--- src/rtl/censor_pkg.sv ---
// censor_pkg: shared constants, FIFO entry type and keep-mask helper for the
// censor stream packer.
package censor_pkg;

    localparam logic [7:0] CHAR_SPACE = 8'h20;
    localparam logic [7:0] CHAR_MASK  = 8'h2A;
    localparam int         WORD_W     = 32;
    localparam int         KEEP_W     = 4;

    // One output beat as stored in the word FIFO.
    typedef struct packed {
        logic [WORD_W-1:0] data;
        logic [KEEP_W-1:0] keep;
        logic              last;
    } word_entry_t;

    // Byte-enable mask for a partial word holding 'lanes' bytes (lanes 1..3).
    function automatic logic [KEEP_W-1:0] keep_mask(input logic [1:0] lanes);
        return (4'b0001 << lanes) - 4'b0001;
    endfunction

endpackage

--- src/rtl/censor_word_fifo.sv ---
// censor_word_fifo: synchronous FIFO of word_entry_t with full/empty flags.
// A push while full is accepted only when a pop frees a slot on the same edge.
module censor_word_fifo
    import censor_pkg::*;
#(
    parameter int DEPTH = 8
) (
    input  logic        clock,
    input  logic        reset,
    input  logic        push,
    input  word_entry_t push_entry,
    input  logic        pop,
    output word_entry_t pop_entry,
    output logic        full,
    output logic        empty
);

    localparam int AW = $clog2(DEPTH);

    logic [AW:0] wr_ptr_q, wr_ptr_d;
    logic [AW:0] rd_ptr_q, rd_ptr_d;
    logic        do_push, do_pop;
    word_entry_t mem_q [DEPTH];

    // Pointer arithmetic and flags; the extra pointer bit separates full from empty.
    always_comb begin
        // NOTE: every combinational output gets a default first so no path infers a latch.
        wr_ptr_d = wr_ptr_q;
        rd_ptr_d = rd_ptr_q;
        empty    = (wr_ptr_q == rd_ptr_q);
        full     = (wr_ptr_q[AW] != rd_ptr_q[AW]) &&
                   (wr_ptr_q[AW-1:0] == rd_ptr_q[AW-1:0]);
        do_pop   = pop && !empty;
        do_push  = push && (!full || do_pop);
        if (do_push) wr_ptr_d = wr_ptr_q + 1'b1;
        if (do_pop)  rd_ptr_d = rd_ptr_q + 1'b1;
    end

    // Pointer registers with synchronous active-low reset.
    always_ff @(posedge clock) begin
        // NOTE: sequential state uses non-blocking assignments so all flops update together.
        if (!reset) begin
            wr_ptr_q <= '0;
            rd_ptr_q <= '0;
        end else begin
            wr_ptr_q <= wr_ptr_d;
            rd_ptr_q <= rd_ptr_d;
        end
    end

    // Storage array write port.
    always_ff @(posedge clock) begin
        // NOTE: the array is not reset; emptiness comes from the pointers and reads are gated below.
        if (reset && do_push) mem_q[wr_ptr_q[AW-1:0]] <= push_entry;
    end

    // Head entry, forced to zero while empty so stale storage never reaches the port.
    always_comb begin
        pop_entry = '0;
        if (!empty) pop_entry = mem_q[rd_ptr_q[AW-1:0]];
    end

endmodule

--- src/rtl/censor_stream_packer.sv ---
// censor_stream_packer: packs censored bytes little-endian into 32-bit words,
// frames them on data_valid falling edges and streams them out over AXI-Stream.
// Optional feature macro: CENSOR_PACK_STATS_EN adds stat_censored / stat_frames.
module censor_stream_packer
    import censor_pkg::*;
#(
    parameter int FIFO_DEPTH = 8
) (
    input  logic        clock,
    input  logic        reset,
    input  logic        enable,
    input  logic [7:0]  char_in,
    input  logic        data_valid,
    output logic [31:0] m_axis_tdata,
    output logic [3:0]  m_axis_tkeep,
    output logic        m_axis_tlast,
    output logic        m_axis_tvalid,
    input  logic        m_axis_tready,
    output logic        overflow
`ifdef CENSOR_PACK_STATS_EN
    ,
    output logic [15:0] stat_censored,
    output logic [15:0] stat_frames
`endif
);

    logic [1:0]        lane_q, lane_d;
    logic [WORD_W-1:0] part_q, part_d;
    logic [WORD_W-1:0] hold_q, hold_d;
    logic              hold_vld_q, hold_vld_d;
    logic              dv_q, dv_d;
    logic              ovf_q, ovf_d;

    logic              accept, eof;
    logic              push, pop, fifo_full, fifo_empty;
    word_entry_t       push_entry, head_entry;

    // Byte packing, end-of-frame detection and FIFO push selection.
    always_comb begin
        lane_d     = lane_q;
        part_d     = part_q;
        hold_d     = hold_q;
        hold_vld_d = hold_vld_q;
        dv_d       = dv_q;
        ovf_d      = ovf_q;
        push       = 1'b0;
        push_entry = '0;

        accept = enable && data_valid;
        eof    = enable && dv_q && !data_valid;
        pop    = m_axis_tvalid && m_axis_tready;

        if (enable) dv_d = data_valid;

        if (accept) begin
            // First byte of a new word releases the previous complete word.
            if (lane_q == 2'd0 && hold_vld_q) begin
                push       = 1'b1;
                push_entry = '{data: hold_q, keep: 4'hF, last: 1'b0};
                hold_vld_d = 1'b0;
            end
            if (lane_q == 2'd3) begin
                hold_d     = {char_in, part_q[23:0]};
                hold_vld_d = 1'b1;
                part_d     = '0;
                lane_d     = 2'd0;
            end else begin
                part_d[{lane_q, 3'b000} +: 8] = char_in;
                lane_d = lane_q + 2'd1;
            end
        end else if (eof) begin
            if (lane_q == 2'd0) begin
                if (hold_vld_q) begin
                    push       = 1'b1;
                    push_entry = '{data: hold_q, keep: 4'hF, last: 1'b1};
                end
            end else begin
                push       = 1'b1;
                push_entry = '{data: part_q, keep: keep_mask(lane_q), last: 1'b1};
            end
            lane_d     = 2'd0;
            part_d     = '0;
            hold_d     = '0;
            hold_vld_d = 1'b0;
        end

        if (push && fifo_full && !pop) ovf_d = 1'b1;
    end

    // Input-side state registers.
    always_ff @(posedge clock) begin
        if (!reset) begin
            lane_q     <= '0;
            part_q     <= '0;
            hold_q     <= '0;
            hold_vld_q <= 1'b0;
            dv_q       <= 1'b0;
            ovf_q      <= 1'b0;
        end else begin
            lane_q     <= lane_d;
            part_q     <= part_d;
            hold_q     <= hold_d;
            hold_vld_q <= hold_vld_d;
            dv_q       <= dv_d;
            ovf_q      <= ovf_d;
        end
    end

    censor_word_fifo #(
        .DEPTH (FIFO_DEPTH)
    ) u_fifo (
        .clock      (clock),
        .reset      (reset),
        .push       (push),
        .push_entry (push_entry),
        .pop        (pop),
        .pop_entry  (head_entry),
        .full       (fifo_full),
        .empty      (fifo_empty)
    );

    assign m_axis_tvalid = !fifo_empty;
    assign m_axis_tdata  = head_entry.data;
    assign m_axis_tkeep  = head_entry.keep;
    assign m_axis_tlast  = head_entry.last;
    assign overflow      = ovf_q;

`ifdef CENSOR_PACK_STATS_EN
    logic [15:0] censored_q, censored_d;
    logic [15:0] frames_q, frames_d;

    // Saturating counters of accepted mask characters and end-of-frame events.
    always_comb begin
        censored_d = censored_q;
        frames_d   = frames_q;
        if (accept && char_in == CHAR_MASK && censored_q != 16'hFFFF)
            censored_d = censored_q + 16'd1;
        if (eof && frames_q != 16'hFFFF)
            frames_d = frames_q + 16'd1;
    end

    // Statistics registers.
    always_ff @(posedge clock) begin
        if (!reset) begin
            censored_q <= '0;
            frames_q   <= '0;
        end else begin
            censored_q <= censored_d;
            frames_q   <= frames_d;
        end
    end

    assign stat_censored = censored_q;
    assign stat_frames   = frames_q;
`endif

endmodule

--- config.mk ---
export PLATFORM = ihp-sg13g2
export DESIGN_NAME = censor_stream_packer
export DESIGN_NICKNAME = d
export VERILOG_FILES = /design/src/rtl/censor_pkg.sv /design/src/rtl/censor_word_fifo.sv /design/src/rtl/censor_stream_packer.sv
export SDC_FILE = /design/constraint.sdc
export NUM_CORES = 1
export LEC_CHECK = 0
export BUFFER_PORTS_ARGS = -buffer_cell sg13g2_buf_2
export CAP_MARGIN = 25
export CORE_UTILIZATION = 45
export DETAILED_ROUTE_END_ITERATION = 8
export PLACE_DENSITY = 0.73
export SLEW_MARGIN = 30
export SYNTH_ARGS = -nofsm -noshare
export SYNTH_HDL_FRONTEND = slang
export SYNTH_SLANG_ARGS = --single-unit
--- constraint.sdc ---
create_clock -name clock -period 1.38 [get_ports clock]
set_input_delay 0.414 -clock clock [delete_from_list [all_inputs] [get_ports clock]]
set_output_delay 0.414 -clock clock [all_outputs]
set_load 0.03 [all_outputs]
==> results of run 1 <==
==> state kept, by name, indices dropped and copies added, names as in the netlist, named ones only <==
register,count
u_fifo.mem_q,296
overflow,1
hold_vld_q,1
dv_q,1
lane_q,2
u_fifo.wr_ptr_q,4
u_fifo.rd_ptr_q,4
part_q,24
hold_q,32
==> synthesized netlist by cell type <==
cell type | number | share of area, %
sg13g2_a21o_1 | 27 | 1.1
sg13g2_a21oi_1 | 49 | 1.4
sg13g2_a221oi_1 | 1 | 0.046
sg13g2_a22oi_1 | 42 | 1.4
sg13g2_and2_1 | 47 | 1.3
sg13g2_and3_1 | 1 | 0.040
sg13g2_and3_2 | 1 | 0.040
sg13g2_and4_1 | 2 | 0.091
sg13g2_and4_2 | 1 | 0.051
sg13g2_buf_1 | 44 | 1.0
sg13g2_buf_16 | 13 | 1.9
sg13g2_buf_2 | 30 | 0.86
sg13g2_buf_4 | 38 | 1.7
sg13g2_buf_8 | 8 | 0.59
sg13g2_dfrbpq_1 | 368 | 57
sg13g2_inv_1 | 5 | 0.086
sg13g2_inv_2 | 1 | 0.023
sg13g2_mux2_1 | 281 | 16
sg13g2_mux2_2 | 10 | 0.63
sg13g2_mux4_1 | 74 | 8.9
sg13g2_nand2_1 | 67 | 1.5
sg13g2_nand2_2 | 1 | 0.034
sg13g2_nand2b_1 | 45 | 1.3
sg13g2_nand3_1 | 16 | 0.46
sg13g2_nand3b_1 | 1 | 0.040
sg13g2_nand4_1 | 5 | 0.17
sg13g2_nor2_1 | 56 | 1.3
sg13g2_nor2_2 | 5 | 0.17
sg13g2_nor2b_1 | 6 | 0.17
sg13g2_o21ai_1 | 14 | 0.40
sg13g2_or2_1 | 3 | 0.086
sg13g2_tiehi | 1 | 0.023
sg13g2_xnor2_1 | 7 | 0.32
sg13g2_xor2_1 | 2 | 0.091
==> worst max path at each step <==
stage	startpoint	end	cells past startpoint
2_1_floorplan	data_valid	u_fifo.mem_q[1][10]	9
3_3_place_gp	data_valid	u_fifo.mem_q[5][10]	9
3_5_place_dp	data_valid	u_fifo.mem_q[2][23]	7
4_1_cts	register	m_axis_tdata[27]	7
5_1_grt	register	m_axis_tdata[26]	7
6_report	register	m_axis_tdata[4]	6
==> power groups by stage <==
stage	sequential [uW]	clock, uW	combinational, uW
floorplan	14600	0	433
global placement	14600	0	677
detailed placement	14600	0	684
CTS	14500	8600	762
global route	14500	8960	861
finish	14500	8530	796
==> routing by layer <==
metal | up-vias | global-route usage (%)
Metal1 | 5725 | -
Metal2 | 4998 | 20.0
Metal4 | 0 | 0.0753
Metal3 | 136 | 12.9
Metal5 | - | 0
==> stage by stage <==
step                cell area [sq um]  setup slack, ns  instances  TNS [ns]
global route                    40700           -0.431       1860    -46.75
floorplan                       34600          -0.0805       1639    -10.95
detailed placement              36500           -0.351       1780    -87.25
finish                          40700           -0.329       1860    -15.52
CTS                             40000           -0.377       1850    -12.80
global placement                36500           -0.336       1780    -81.60
==> area by class of cell <==
type                    instances  area [sq um]  area share (%)
tie cells                     368          2670            6.57
inverters                       6          47.2           0.116
repair buffers                297          5470            13.5
multi-input cells             764         12000            29.6
flip-flops and latches        368         18000            44.4
clock buffers                  57          2390            5.88
==> logic make-up after synthesis <==
kind of cell	share of synthesized area (%)
flip-flops	56.7
buffers and inverters	6.15
AND/OR/NAND/NOR	6.79
other	0.0228
XOR/XNOR	0.411
multiplexers	25.5
AO/OA/AOI/OAI	4.36
==> worst reg2reg max path: stages (launching register included) <==
cell             delay, ns
sg13g2_dfrbpq_1       0.18
sg13g2_xnor2_1        0.12
sg13g2_buf_1          0.09
sg13g2_and3_2         0.10
sg13g2_a221oi_1       0.14
sg13g2_buf_2          0.13
sg13g2_nand3_1        0.11
sg13g2_buf_2          0.13
sg13g2_buf_16         0.09
sg13g2_buf_16         0.09
sg13g2_mux2_1         0.13
==> repair_timing <==
| action | 4_1_cts | 5_1_grt |
|---|---|---|
| endpoints found under the setup margin | 254 | 317 |
| gates resized for setup | 124 | 78 |
| setup buffers | 14 | 11 |
| pin swaps | 21 | 18 |
| hold endpoints to repair | 0 | 0 |
==> results.txt, run 1 <==
For this configuration, the core starts out at a cell density of 45.9%. The row count is 69. TritonCTS built the clock tree. The number of nets in the layout is 1873. In this run the cell area of the synthesized design comes to 0.0318 sq mm. The count of warnings emitted by yosys came out at 1. The final clock period utilization by the worst path came out at 124%. The worst reg-to-reg setup slack came out at -0.07 ns. At the worst endpoint, the required time is 0.97 ns. The path with the worst hold slack has its endpoint at u_fifo.mem_q[1][1]. The tap cell instance count is 0. The flow ran to the end, but the final reports show violations.

The antenna diode instance count is 0. The DRC violation count after routing came out at 0. The global-route total usage across every layer is 8.09%. The min-delay analysis places its worst path in the category register to register.

In the layout the commonest cells are 368 x sg13g2_tiehi, 363 x sg13g2_dfrbpq_1, 281 x sg13g2_mux2_1. The number of clock sinks seen by CTS came out at 368. The die area came out at 0.0905 sq mm. The worst register-to-register path begins at u_fifo.rd_ptr_q[0].

The smallest setup slack after layout came out at -0.329 ns. The die height is 301 um. The maximum buffer depth of the clock tree is 3. Across the VDD grid, the largest voltage drop is 14100 uV. After clock tree synthesis, the clock-pin slew on the worst setup and hold paths is 0.03 ns. The part of the Yosys area used for sequential elements is 56.7%.

The delay of the slowest cell on the worst path came out at 0.23 ns. The share of total power dissipated in combinational logic is 3.3%. Counting flops and latches in the post-synthesis netlist gives 368. For this block, the via count after detailed routing is 10859. Power spread over the standard cell area amounts to 586 mW/mm^2. The data arrival at the endpoint of the critical path is 1.30 ns.

The checks that failed: setup timing. The critical path endpoint category is a primary output. The design draws 23800 uW. Summed over all cells, the static leakage comes to 2.14 uW. The total I/O pin count came out at 52. The relative slew slack is 92.2%.

The number of buffers created by CTS came out at 55. The number of endpoints with negative hold slack in the final report is 0. In this design, the largest share of critical-path delay is due to buffers and inverters. Setup repair after global routing could not meet its margin everywhere.

The unique cell type count in the Yosys netlist is 34. The maximum level of the CTS H-tree is 3. The final routed wirelength across all metal layers came out at 55900 um.

The count of nets left with antenna violations once routing finished came out at 0. The number of vias per cell came out at 5.84. At the pin with the least slew margin, the transition time is 0.195 ns. The master cell of the clock root buffer is sg13g2_buf_8. By instance count, the cell type seen most on the critical path is sg13g2_buf_8. Compared with the post-synthesis result, the final layout area differs by 27.9%. The total setup violations reported at the end of the flow came out at 217.

The instance count along the most critical hold path is 1. After technology mapping, the gate count stands at 1272. In the detailed route, the total length drawn on Metal3 is 23800 um. In the final routing, the length of wire on Metal2 measures 30900 um. The top achievable clock speed is 585 MHz. The via count of the first global-routing pass came out at 11826.

The proportion of power drawn by the clock network came out at 35.8%. Counting cells, the worst reg-to-reg path comes to 10. The number of buffer and inverter instances along the worst setup path came out at 3. The routed wire length on Metal4 came out at 1150 um.

For this block, the initial DRC count from the detailed router was 518. The worst clock skew is 0.0123 ns. The internal power consumption came out at 20400 uW. In this run the tool buffered the top-level ports with 51 buffer cells. Traced cell by cell, the critical path runs through buf_8 > buf_8 > mux4_1 > nand2b_1 > a21oi_2 > buf_8.

The number of fillers in the final layout came out at 3248. By startpoint and endpoint, the worst setup path is classified as register to primary output. Leaving out fill and tap cells, the most frequent cell in the layout is sg13g2_tiehi. The pin count of the biggest net entering global routing came out at 9. Max-cap violations in this run came to 0. The worst hold path begins at u_fifo.mem_q[1][1]. The die boundary width came out at 301 um. The slowest library cell on the worst path is sg13g2_mux4_1. The routability congestion estimate came out at 0.460. The share of power burned in registers came out at 60.9%. The wire length of the first global-routing pass came out at 85900 um.

The switching part of the total is 14.6%. The highest fanout seen on the critical path came out at 7. The worst register-to-register path ends at u_fifo.mem_q[5][20].

The total congestion overflow is 0. The post-route netlist has 19.1% of its cells at a drive strength greater than 1. The final max-slew violation count is 0.

In this run the top signal layer used is Metal4. The core area came out at 0.0692 sq mm. Dividing the detail-routed wire length by the instance count gives 30.1 um. The max-fanout violation count came to 0. The insertion delay to the later sink of the worst-skew pair is 0.34 ns. The type of element launching the critical path is a register. The post-synthesis area per instance is 25.0 sq um.

Measured on the finished design, the core utilization comes to 58.7%. The net switching power is 3470 uW. The detailed placer's ending HPWL came out at 40500 um. The number of iterations in the first detailed-routing pass is 4.

The worst-case hold slack came out at 0.280 ns. The final critical delay including setup and external delays came out at 1.71 ns. The total of hold buffers inserted after clock tree synthesis came out at 0. The number of antenna violations at the first check in global routing came out at 0.
(Power assumes the default switching activity.)
==> run 2: changes to the inputs <==
--- a/config.mk
+++ b/config.mk
@@ -8,6 +8,7 @@
 export BUFFER_PORTS_ARGS = -buffer_cell sg13g2_buf_2
 export CAP_MARGIN = 25
 export CORE_UTILIZATION = 45
+export CTS_BUF_LIST = sg13g2_buf_8
 export DETAILED_ROUTE_END_ITERATION = 8
 export PLACE_DENSITY = 0.73
 export SLEW_MARGIN = 30
==> run 2 against run 1 <==
  * The flow still finishes with violations (setup timing)
  * Critical endpoint is now m_axis_tdata[29]
  * Critical path type unchanged
  * Fmax increased by 3.0%
  * Clock skew increased by 0.0035 ns
  * Design area down 1.2%
  * Register-to-register slack lost 0.02 ns
  * Power fell by 12%
  * Die area unchanged
  * Combinational power rose by 4.3%
  * Highest routed layer unchanged
  * Global-route usage fell by 0.059 points
  * Flip-flop and latch count stayed put
  * Largest power group unchanged
  * Core utilization shrank 0.73 points
==> results.txt, run 2 (synthesis gave the netlist of run 1 again) <==
The flow ran to the end, but the final reports show violations. The checks that failed: setup timing. The number of buffers created by CTS is 55 (unchanged). The final routed wirelength across all metal layers is 55700 um (-0.46%). The die boundary width is 301 um (unchanged). The total congestion overflow is 0 (unchanged). The net switching power came out at 3050 uW (-12%).

The switching part of the total came out at 14.6% (about the same). The final critical delay including setup and external delays is 1.66 ns (-0.0491 ns). The number of cells traversed by the worst register-to-register path came out at 10 (unchanged). The launch point of the worst hold path is u_fifo.mem_q[1][1]. The number of port buffers is 51 (unchanged). The number of antenna violations at the first check in global routing was 0 (unchanged). The pin count of the biggest net entering global routing came to 9 (unchanged). The number of endpoints with negative hold slack in the final report was 0 (unchanged).

The smallest setup slack after layout is -0.280 ns (+0.0491 ns). The number of fillers in the final layout came out at 3308 (+1.8%). TritonCTS built the clock tree. The top achievable clock speed was 602 MHz (+3.0%). The number of DRC violations after detailed-routing iteration 0 is 522 (+0.77%). The max-fanout violation count was 0 (unchanged). The share of power burned in registers came out at 69.1% (+8.2 points). The most common library cell in the layout ignoring fill and taps is sg13g2_tiehi.

The maximum buffer depth of the clock tree is 3 (unchanged). The count of max-cap constraint violations is 0 (unchanged). The overall via count from detail_route came out at 10855 (-0.037%). The die height came to 301 um (unchanged).

The pre-CTS setup slack was -0.351 ns (unchanged). The proportion of power drawn by combinational gates was 4.0% (+0.7 points). The min-delay analysis places its worst path in the category register to register. Setup repair after global routing could not meet its margin everywhere. The tree is rooted in a sg13g2_buf_8. The clock edge transition at the registers on the reported setup and hold paths is 0.03 ns (about the same). The routability congestion estimate is 0.460 (unchanged). The slowest library cell on the worst path is sg13g2_dfrbpq_2.

The total power density per cell area is 522 mW/mm^2 (-11%). The antenna diode instance count came out at 0 (unchanged). The final design utilization came out at 58.0% (-0.73 points). The insertion delay to the later sink of the worst-skew pair is 0.31 ns (-0.03 ns).

The instance count along the most critical hold path is 1 (unchanged). The leakage component of the power came to 2.15 uW (+0.45%). The area added between synthesis and finish is 26.4%. The wire length of the first global-routing pass came out at 85300 um (-0.71%). The highest fanout seen on the critical path was 7 (unchanged). The endpoint of the lowest-slack register-to-register path is u_fifo.mem_q[5][20].

The worst setup path is captured at a primary output. The total of hold buffers inserted after clock tree synthesis is 0 (unchanged). The critical path is of the register to primary output type. The delay of the slowest cell on the worst path is 0.21 ns (-0.02 ns). The via count of the first global-routing pass came to 11773 (-0.45%). The die area is 0.0905 sq mm (unchanged). The number of vias per cell came out at 5.81 (-0.41%). The setup total negative slack came out at -17.39 ns (-1.87 ns).

In the layout the commonest cells are 368 x sg13g2_tiehi, 360 x sg13g2_dfrbpq_1, 281 x sg13g2_mux2_1. The relative slew slack came to 92.2% (about the same). The maximum level of the CTS H-tree is 3 (unchanged). The final max-slew violation count is 0 (unchanged).

The total I/O pin count was 52 (unchanged). The worst hold path endpoint is u_fifo.mem_q[1][1]. The worst clock skew came out at 0.0158 ns (+0.00353 ns).

The core area came out at 0.0692 sq mm (unchanged). The worst register-to-register path begins at u_fifo.wr_ptr_q[0]. The proportion of power drawn by the clock network came out at 26.9% (-8.9 points). The final standard cell count with taps included and fillers excluded came out at 1867 (+0.38%).

The signal on the critical path passes through buf_16 > buf_16 > buf_8 > mux4_1 > nand2b_1 > a21oi_1 > buf_2. The maximum ir drop on the vdd rail came out at 10300 uV (-27%). The actual slew at the worst max-slew pin came out at 0.196 ns (+0.00178 ns).

The total placed cells including tap cells came out at 1780 (unchanged). The data required time at the worst endpoint came out at 0.97 ns (about the same). The per-cell routed wire length came out at 29.8 um (-0.83%).

The data arrival at the endpoint of the critical path is 1.25 ns (-0.05 ns). The number of iterations in the first detailed-routing pass is 4 (unchanged). The detailed placer's ending HPWL is 40500 um (unchanged). The internal power consumption was 17900 uW (-12%).

The starting density of the core is 45.9% (unchanged). The post-route antenna net violation count is 0 (unchanged). The DRC violation count after routing is 0 (unchanged). The flip-flop count of the largest register after layout is 296 (unchanged). The row count came out at 69 (unchanged). The global-route total usage across every layer is 8.03% (-0.059 points). The final clock period utilization by the worst path came out at 120% (-3.6 points). The worst reg-to-reg setup slack came to -0.09 ns (-0.02 ns). The tap cell instance count is 0 (unchanged). STA classifies the critical path startpoint as a register. The number of clock sinks seen by CTS came out at 368 (unchanged). The layout cell share with drive strength beyond 1 came out at 19.2% (+0.089 points).

The total setup violations reported at the end of the flow is 285 (+31%). The cell with the most instances on the worst path is sg13g2_buf_16. The number of nets in the layout came out at 1880 (+0.37%).
-- run 2: layout make-up --
type	instances	area [sq um]	area share [%]
clock buffers	57	1340	3.35
inverters	6	47.2	0.117
multi-input cells	764	12000	30.0
flip-flops and latches	368	18000	44.9
tie cells	368	2670	6.65
repair buffers	304	6020	15.0
-- run 2: timing repair --
action                                  CTS  global route
endpoints found under the setup margin  255           327
resized for setup                       131           103
setup buffers                            14            19
hold endpoints to repair                  0             0
pin swaps                                21            18
-- run 2: power by group through the flow --
stage	clock network [uW]	registers, uW	logic (uW)
4_1_cts	5700	14500	782
2_1_floorplan	0	14600	433
3_3_place_gp	0	14600	677
3_5_place_dp	0	14600	684
5_1_grt	6090	14500	894
6_report	5640	14500	830
-- run 2: worst max-delay path: cells and delay by family (launching register included) --
family / cells / cell delay, ns
compound gates: 1 / 0.07
mux: 1 / 0.21
flops: 1 / 0.21
buf+inv: 4 / 0.38
simple gates: 1 / 0.07
-- run 2: metal layers --
| layer | vias up | track usage (%) | wire (um) |
|---|---|---|---|
| Metal3 | 131 | 12.9 | 23900 |
| Metal2 | 4990 | 19.8 | 30600 |
| Metal1 | 5734 | - | - |
| Metal5 | - | 0 | 0 |
| Metal4 | 0 | 0.0329 | 1130 |
-- run 2: worst max-delay path by stage --
stage                           from                  end  cells after the start
after floorplan           data_valid  u_fifo.mem_q[1][10]                      9
after global placement    data_valid  u_fifo.mem_q[5][10]                      9
after detailed placement  data_valid  u_fifo.mem_q[2][23]                      7
after CTS                   register     m_axis_tdata[27]                      7
after global routing        register     m_axis_tdata[26]                      7
final                       register     m_axis_tdata[29]                      7
-- run 2: stage by stage --
step	hold WS [ns]	power (uW)	cell area, sq um
final	0.282	21000	40200
after CTS	0.287	21000	39000
after floorplan	0.263	15100	34600
after detailed placement	0.278	15300	36500
after global placement	0.274	15300	36500
after global routing	0.288	21500	40200
==> run 3: changes to the inputs <==
--- a/config.mk
+++ b/config.mk
@@ -8,7 +8,7 @@
 export BUFFER_PORTS_ARGS = -buffer_cell sg13g2_buf_2
 export CAP_MARGIN = 25
 export CORE_UTILIZATION = 45
-export CTS_BUF_LIST = sg13g2_buf_8
+export CTS_BUF_LIST = sg13g2_buf_4
 export DETAILED_ROUTE_END_ITERATION = 8
 export PLACE_DENSITY = 0.73
 export SLEW_MARGIN = 30
==> run 3 against run 2 <==
  * The run ends with fanout limit, setup timing unresolved
  * Sequential share of layout area increased by 0.61 points
  * Clock-buffer cell count increased by 24
  * Via count increased by 1.4%
==> results.txt, run 3 (synthesis gave the netlist of run 1 again) <==
The flow ran to the end, but the final reports show violations. The final reports fail on fanout limit, setup timing. The proportion of power drawn by combinational gates came out at 4.1% (about the same).

The detailed placer's ending HPWL is 40500 um (unchanged). The instance count along the most critical hold path came out at 3 (+2). The tap cell instance count came out at 0 (unchanged). The worst setup path is captured at a primary output.

The critical path class is register to primary output. The share of power burned in registers is 71.5% (+2.4 points). The routed wire length on Metal4 came to 857 um (-24%). The insertion delay to the later sink of the worst-skew pair came out at 0.45 ns (+0.14 ns). The number of antenna violations at the first check in global routing is 0 (unchanged). TritonCTS built the clock tree.

The clock edge transition at the registers on the reported setup and hold paths is 0.05 ns (+0.02 ns). The relative slew slack is 91.6% (-0.54 points). The max-fanout violation count is 1 (+1). The pin count of the biggest net entering global routing came out at 17 (+8). The global-route total usage across every layer came out at 8.11% (+0.074 points). The number of buffer and inverter instances along the worst setup path is 4 (unchanged). The path with the worst hold slack has its endpoint at part_q[9]. The maximum buffer depth of the clock tree is 3 (unchanged). The die height came out at 301 um (unchanged).

The final routed wirelength across all metal layers came out at 56000 um (+0.61%). The actual slew at the worst max-slew pin came out at 0.210 ns (+0.0136 ns). The pre-CTS setup slack is -0.351 ns (unchanged). The final clock period utilization by the worst path came to 133% (+12 points). The final total power was 20200 uW (-3.6%).

The smallest setup slack after layout came to -0.450 ns (-0.170 ns). The data arrival at the endpoint of the critical path is 1.42 ns (+0.17 ns). The core area was 0.0692 sq mm (unchanged). The total I/O pin count was 52 (unchanged). The number of clock sinks seen by CTS is 368 (unchanged). The worst register-to-register path ends at u_fifo.mem_q[1][2]. The flip-flop count of the largest register after layout is 296 (unchanged). The library cell used most frequently in the layout, excluding fill and tap cells, is sg13g2_tiehi.

The DRC violation count after routing came to 0 (unchanged). Clock tree synthesis selected as its root buffer the cell sg13g2_buf_4. The worst clock skew came to 0.0186 ns (+0.00278 ns). The number of DRC violations after detailed-routing iteration 0 is 532 (+1.9%).

The overall via count from detail_route came to 11008 (+1.4%). The total of hold buffers inserted after clock tree synthesis was 0 (unchanged). The number of endpoints with negative hold slack in the final report is 0 (unchanged).

The slowest library cell on the worst path is sg13g2_dfrbpq_2. In the layout the commonest cells are 368 x sg13g2_tiehi, 363 x sg13g2_dfrbpq_1, 281 x sg13g2_mux2_1. The delay of the slowest cell on the worst path came out at 0.23 ns (+0.02 ns). The worst hold path belongs to the class primary input to register. The layout cell share with drive strength beyond 1 came out at 20.3% (+1.1 points). The critical path goes through buf_16 > buf_16 > buf_16 > mux4_1 > nand2_1 > a21oi_1 > buf_2. The worst reg-to-reg setup slack was -0.12 ns (-0.03 ns). The final max-slew violation count came out at 0 (unchanged).

The proportion of power drawn by the clock network is 24.4% (-2.5 points). The antenna diode instance count came to 0 (unchanged). The switching part of the total was 15.4% (+0.88 points). The leakage component of the power is 2.16 uW (+0.16%). The highest fanout seen on the critical path is 7 (unchanged). The total power density per cell area came to 510 mW/mm^2 (-2.3%). The post-route antenna net violation count is 0 (unchanged). The count of max-cap constraint violations is 0 (unchanged).

The worst setup path is launched from a register. The number of cells traversed by the worst register-to-register path is 9 (-1). The maximum ir drop on the vdd rail came out at 6900 uV (-33%). The internal power consumption is 17100 uW (-4.6%). The row count came out at 69 (unchanged). The die boundary width came to 301 um (unchanged).

The data required time at the worst endpoint is 0.97 ns (about the same). The per-cell routed wire length was 29.1 um (-2.3%). The number of buffers created by CTS came out at 81 (+47%). The routability congestion estimate is 0.460 (unchanged). The number of fillers in the final layout came out at 3379 (+2.1%). The number of vias per cell is 5.72 (-1.5%). In this design, the critical path's most frequently occurring cell is sg13g2_buf_16. In this run the critical register-to-register path is launched from u_fifo.rd_ptr_q[2].

In this run the most critical hold path is launched from char_in[1]. The total congestion overflow came out at 0 (unchanged). The worst-case hold slack was 0.189 ns (-0.0938 ns). The wire length of the first global-routing pass is 85800 um (+0.61%). The Metal3 routed wirelength is 24400 um (+2.0%). The number of nets in the layout is 1904 (+1.3%). The total routed wire length on the Metal2 layer came out at 30700 um (+0.46%). The number of iterations in the first detailed-routing pass came out at 4 (unchanged).

Setup repair after global routing could not meet its margin everywhere. The kind of cell with the highest combined delay along the critical path is buffers and inverters. The via count of the first global-routing pass was 11906 (+1.1%). The total setup violations reported at the end of the flow is 189 (-34%). The net switching power is 3120 uW (+2.2%). The die area is 0.0905 sq mm (unchanged). The area added between synthesis and finish is 24.6%.

The maximum level of the CTS H-tree is 4 (+1). The top achievable clock speed came out at 547 MHz (-9.3%). The final critical delay including setup and external delays came to 1.83 ns (+0.170 ns). The number of port buffers is 51 (unchanged). The starting density of the core is 45.9% (unchanged).
==> run 3: what timing repair did <==
action | CTS | global route
setup buffers | 8 | 21
pin swaps | 23 | 17
endpoints found under the hold margin | 0 | 0
cloned | 0 | 0
gates resized for setup | 104 | 95
endpoints found under the setup margin | 285 | 320
==> run 3: power by group through the flow <==
| stage | registers [uW] | clock network [uW] | logic (uW) |
|---|---|---|---|
| floorplan | 14600 | 0 | 433 |
| global route | 14400 | 5420 | 902 |
| global placement | 14600 | 0 | 677 |
| detailed placement | 14600 | 0 | 684 |
| CTS | 14400 | 4940 | 742 |
| finish | 14400 | 4920 | 837 |
==> run 3: layer usage <==
metal,GRT usage [%],part of all wire [%],vias up
Metal3,13.1,44,132
Metal1,-,-,5819
Metal4,0.0706,1.5,0
Metal2,19.8,55,5057
Metal5,0,0,-
==> run 3: worst max-delay path by stage <==
stage	slack [ns]	end	depth (start not counted)
CTS	-0.48	m_axis_tdata[4]	6
global placement	-0.34	u_fifo.mem_q[5][10]	9
global route	-0.59	m_axis_tdata[29]	7
finish	-0.45	m_axis_tdata[29]	7
floorplan	-0.08	u_fifo.mem_q[1][10]	9
detailed placement	-0.35	u_fifo.mem_q[2][23]	7
==> run 3: tightest hold or removal path: stages <==
cell and delay [ns]:
sg13g2_buf_2 0.07, sg13g2_nand2_1 0.05, sg13g2_o21ai_1 0.06
==> run 3: per-stage QoR <==
step	utilization (%)	instances	area, sq um	TNS [ns]
floorplan	-	1639	34600	-10.95
global placement	52.7	1780	36500	-81.60
detailed placement	52.7	1780	36500	-87.25
CTS	55.9	1902	38700	-17.02
global route	57.2	1923	39600	-51.09
finish	57.2	1923	39600	-22.44
==> run 3: area by class of cell <==
cell class / count / area (sq um) / area share [%]
inverter: 6 / 47.2 / 0.119
multi-input combinational: 764 / 12100 / 30.4
clock buffer: 81 / 1180 / 2.97
tie: 368 / 2670 / 6.74
timing repair buffer: 302 / 5410 / 13.7
sequential: 368 / 18000 / 45.5
clock inverter: 34 / 216 / 0.545
